==> config.mk <==
export PLATFORM = ihp-sg13g2
export DESIGN_NAME = fsm_count_seq
export DESIGN_NICKNAME = d
export VERILOG_FILES = /design/src/rtl/fsm_count_seq.sv
export SDC_FILE = /design/constraint.sdc
export NUM_CORES = 1
export LEC_CHECK = 0
export BUFFER_PORTS_ARGS = -buffer_cell sg13g2_buf_4
export CELL_PAD_IN_SITES_DETAIL_PLACEMENT = 1
export CELL_PAD_IN_SITES_GLOBAL_PLACEMENT = 1
export CORE_MARGIN = 20
export CORE_UTILIZATION = 48
export DETAILED_ROUTE_END_ITERATION = 12
export PLACE_DENSITY_LB_ADDON = 0.1
export SETUP_SLACK_MARGIN = 0.5
export SYNTH_ARGS = -nofsm -noshare
export SYNTH_HDL_FRONTEND = slang
export SYNTH_SLANG_ARGS = --single-unit
==> constraint.sdc <==
create_clock -name clk -period 1.9 [get_ports clk]
set_input_delay 0.285 -clock clk [delete_from_list [all_inputs] [get_ports clk]]
set_output_delay 0.285 -clock clk [all_outputs]
set_load 0.05 [all_outputs]
==> src/rtl/fsm_count_seq.sv <==
// Button-driven up/down count sequencer with pause/resume, auto-restart and a
// Mealy done pulse; the internal divider produces a clock enable (tick).
module fsm_count_seq #(
  parameter int unsigned CNT_W   = 4,
  parameter int unsigned DIV_MAX = 1500000,
  parameter int unsigned DIV_W   = 24
) (
  input  logic             clk,
  input  logic             rst,
  input  logic             go_n,
  input  logic             pause_n,
  input  logic             dir,
  input  logic [CNT_W-1:0] limit,
  input  logic             auto_restart,
  output logic [CNT_W-1:0] count,
  output logic             busy,
  output logic             done,
  output logic [1:0]       state
);

  typedef enum logic [1:0] {
    S_IDLE     = 2'd0,
    S_COUNTING = 2'd1,
    S_PAUSED   = 2'd2,
    S_DONE     = 2'd3
  } state_e;

  state_e             state_q, state_d;
  logic [CNT_W-1:0]   count_q, count_d;
  logic [CNT_W-1:0]   limit_q, limit_d;
  logic [DIV_W-1:0]   div_q, div_d;
  logic               dir_q, dir_d;
  logic               busy_q, busy_d;
  // [0],[1] synchroniser stages; [2] previous synchronised level for edge detect
  logic [2:0]         go_sync_q, go_sync_d;
  logic [2:0]         pause_sync_q, pause_sync_d;

  logic               go_press;
  logic               pause_press;
  logic               tick;
  logic               terminal;
  logic [CNT_W-1:0]   start_val;

  // Falling edge of the synchronised active-low button is one press
  assign go_press    = go_sync_q[2] & ~go_sync_q[1];
  assign pause_press = pause_sync_q[2] & ~pause_sync_q[1];
  assign tick        = (div_q == DIV_W'(DIV_MAX));
  assign terminal    = dir_q ? (count_q == '0) : (count_q == limit_q);
  assign start_val   = dir_q ? limit_q : '0;

  // Next-state, divider, count and Mealy done logic
  always_comb begin
    state_d      = state_q;
    count_d      = count_q;
    limit_d      = limit_q;
    div_d        = div_q;
    dir_d        = dir_q;
    done         = 1'b0;
    go_sync_d    = {go_sync_q[1:0], go_n};
    pause_sync_d = {pause_sync_q[1:0], pause_n};

    unique case (state_q)
      S_IDLE, S_DONE: begin
        if (go_press) begin
          state_d = S_COUNTING;
          dir_d   = dir;
          limit_d = limit;
          count_d = dir ? limit : '0;
          div_d   = '0;
        end
      end
      S_COUNTING: begin
        div_d = tick ? '0 : div_q + DIV_W'(1);
        if (tick) begin
          if (terminal) begin
            // Terminal tick takes priority; a coincident pause press is dropped
            done = 1'b1;
            if (auto_restart) begin
              count_d = start_val;
            end else begin
              state_d = S_DONE;
            end
          end else begin
            count_d = dir_q ? count_q - CNT_W'(1) : count_q + CNT_W'(1);
            if (pause_press) begin
              state_d = S_PAUSED;
            end
          end
        end else if (pause_press) begin
          state_d = S_PAUSED;
        end
      end
      S_PAUSED: begin
        // Abort beats resume when both buttons land together
        if (go_press) begin
          state_d = S_IDLE;
          count_d = '0;
          div_d   = '0;
        end else if (pause_press) begin
          state_d = S_COUNTING;
        end
      end
      default: begin
        state_d = S_IDLE;
        count_d = '0;
        div_d   = '0;
      end
    endcase

    busy_d = (state_d == S_COUNTING) || (state_d == S_PAUSED);
  end

  // State and datapath registers; sync chains reset to the released level
  always_ff @(posedge clk or posedge rst) begin
    if (rst) begin
      state_q      <= S_IDLE;
      count_q      <= '0;
      limit_q      <= '0;
      div_q        <= '0;
      dir_q        <= 1'b0;
      busy_q       <= 1'b0;
      go_sync_q    <= 3'b111;
      pause_sync_q <= 3'b111;
    end else begin
      state_q      <= state_d;
      count_q      <= count_d;
      limit_q      <= limit_d;
      div_q        <= div_d;
      dir_q        <= dir_d;
      busy_q       <= busy_d;
      go_sync_q    <= go_sync_d;
      pause_sync_q <= pause_sync_d;
    end
  end

  assign count = count_q;
  assign busy  = busy_q;
  assign state = state_q;

endmodule

==> metrics <==
status=completed; critical path endpoint category=output port; Max stage delay cell, worst path=sg13g2_nor4_2; Setup crit start kind=register; library cell used as clock root buffer=sg13g2_buf_4; placer congestion estimate=0.476; count leader, synth=sg13g2_dfrbpq_1; slack of the critical path=0.455 ns; most used flip-flop cell after synthesis=sg13g2_dfrbpq_1; number of antenna violations at the first check in global routing=0; slowest cell delay on critical path=0.25 ns; overall die area=17,800 sq um; upper clock frequency limit=0.692 GHz; via count of the first global-routing pass=2,123; Sink Count=42; flip-flop and latch count after synthesis=42; Setup CP Type=register to output port; Num CTS Buffers=9; Period minus WS final=1.45 ns; Chip Height=133 um; fraction of final layout cells with drive strength greater than 1=22.6%; launch instance of the worst min-delay path=pause_n; Post-Synthesis Mean Instance Area=15.9 sq um; global-route wire length before repair=12.8 mm; area of combinational cells with multiple inputs=2020 sq um; Residual DRC=0; final setup TNS=0 ns; leakage power=181 nW; Area Overhead vs Synth=21.9%; slew at the pin closest to its max-slew limit=0.386 ns; sequential cell area=2090 sq um; Buffers on Ports=17; Tcrit/Tclk final=76.1%; Max-slew headroom=84.6%; clock tree skew after final layout=0.0103 ns; Routed wire per std cell=25.9 um; Post-Syn Instances=262; count of distinct cell types in the synthesized netlist=32; clock-pin slew on the worst setup and hold paths=0.04 ns; number of antenna repair diodes=0; number of H-tree branching levels=3; IR drop worst, VDD=0.00411 V; starting density of the core=51.6%; clock latency of the later-clocked register in the worst-skew pair=0.24 ns; number of antenna-violating nets in the routed design=0; RSZ-0062 raised after global routing=yes; Hold Worst Slack=0.168 ns; number of nets in the finished design=347; power per standard cell area=606 nW/um^2; gr usage total=6.42%; routed via count divided by cell count=6.46; num ports=18; DR pass1 iterations=4; cell row count=23; number of nets produced by synthesis=272; max-slew violation count=0; post-synthesis cell area=4180 sq um; final count of hold timing violations=0; clock tree from TritonCTS=built; top fanout value on the critical path=6; reg-to-reg endpoint=count[1]; number of violations reported at the end of detailed-routing iteration 0=128; WL final=8.83 mm; part of the Yosys area used for sequential elements=49.3%; CTS Hold Bufs=0; number of buffers and inverters on the critical path=1; GR Overflow Total=0; hold crit path type=input port to register; data arrival time at the worst-slack endpoint=1.16 ns; worst slack at placement=0.369 ns; Yosys warning total=1; post-synth top area share=49.3%; register-to-register path setup slack=0.55 ns; pins over their fanout limit=0; Largest delay share family, worst path=simple AND/OR/NAND/NOR gates; overall via count from detail_route=2,204; number of cell instances on the worst register-to-register path=8; final setup violation count=0; total of fill cells in the finished design=534; list of cells traversed by the critical path=xor2_1 > nor4_2 > a21oi_2 > nor3_2 > buf_8; num tapcells=0; Core Footprint=8100 sq um; post-route design area=5090 sq um; pin count of the biggest net entering global routing=9; data required time at the worst endpoint=1.62 ns; worst hold path depth=2; reg2reg start=div_q[11]; final core area utilization=62.9%; top post-synthesis cells by area=sg13g2_dfrbpq_1, sg13g2_o21ai_1, sg13g2_nand3_1; Final HPWL DP=5.78 mm; most numerous cell types in the synthesized netlist=sg13g2_dfrbpq_1, sg13g2_o21ai_1, sg13g2_nand2_1; Post-DP Area=4510 sq um; startpoint of the worst setup timing path=count[2]; endpoint with the worst hold slack=pause_sync_q[0]; library cell with the largest summed area after synthesis=sg13g2_dfrbpq_1; buffer depth of the longest clock path=2; Die W=133 um; number of max-cap violations=0
## per-layer routing
| layer | up-vias | routed length [um] | GRT usage, % |
|---|---|---|---|
| Metal1 | 1120 | - | - |
| Metal2 | 1034 | 4680 | 15.4 |
| Metal3 | 48 | 3850 | 10.6 |
| Metal4 | 2 | 303 | 0.241 |
| Metal5 | - | 1 | 0 |
## worst max-delay path by stage
stage	slack, ns	endpoint	depth (start not counted)
finish	0.45	done	5
global route	0.38	done	5
CTS	0.36	done	5
detailed placement	0.37	div_q[20]	6
global placement	0.39	div_q[20]	6
floorplan	0.53	done	4
## flip-flops by register name, indices dropped and copies added, names as in the netlist
name / count
count: 4
limit_q: 4
div_q: 24
dir_q: 1
busy: 1
state: 2
go_sync_q: 3
pause_sync_q: 3
## logic make-up after synthesis
| kind of cell | synth area share (%) |
|---|---|
| AOI/OAI and AO/OA | 16.5 |
| DFF | 49.3 |
| xor gates and xnor gates | 2.43 |
| buffers and inverters | 4.39 |
| and+or+nand+nor | 24.8 |
| muxes | 2.61 |
## metrics by stage
| step | instances | total power [W] |
|---|---|---|
| 6_report | 341 | 0.00308 |
| 5_1_grt | 341 | 0.00323 |
| 4_1_cts | 305 | 0.00295 |
| 3_5_place_dp | 287 | 0.00254 |
| 3_3_place_gp | 287 | 0.00252 |
| 2_1_floorplan | 262 | 0.00225 |
## layout by cell type, fill, tap and decap left out, types with 4 or more instances in the layout
master / Yosys / layout
sg13g2_buf_2: 3 / 8
sg13g2_nand3_1: 19 / 19
sg13g2_mux2_1: 6 / 6
sg13g2_nor3_2: 2 / 5
sg13g2_and2_1: 13 / 13
sg13g2_dfrbpq_2: 0 / 20
sg13g2_o21ai_1: 40 / 40
sg13g2_a21oi_1: 15 / 13
sg13g2_nand4_1: 5 / 5
sg13g2_buf_4: 0 / 30
sg13g2_a22oi_1: 4 / 4
sg13g2_dfrbpq_1: 42 / 22
sg13g2_xnor2_1: 4 / 4
sg13g2_nor2_1: 17 / 17
sg13g2_nor3_1: 9 / 6
sg13g2_inv_1: 15 / 21
sg13g2_nor4_2: 1 / 5
sg13g2_a21o_1: 7 / 6
sg13g2_nand2_1: 21 / 20
sg13g2_buf_1: 7 / 45
sg13g2_a221oi_1: 4 / 4
## area by class of cell
type                       instances  share of cell area [%]
clock buffer                       9                    2.57
clock inverter                     6                   0.642
inverter                          15                    1.60
multi-input combinational        194                    39.8
sequential                        42                    41.1
timing repair buffer              75                    14.3
## power by group
part / internal, W / total, W / switching (W)
Sequential: 0.00141 / 0.00154 / 0.000124
Combinational: 0.000466 / 0.00115 / 0.000682
Clock: 0.000184 / 0.000397 / 0.000213
## what timing repair did
action | CTS | global route
resized for setup | 8 | 29
pin swaps | 1 | 23
endpoints found under the setup margin | 14 | 18
endpoints found under the hold margin | 0 | 0
setup buffers | 3 | 36
Note: power is estimated with default switching activity, not from simulation.
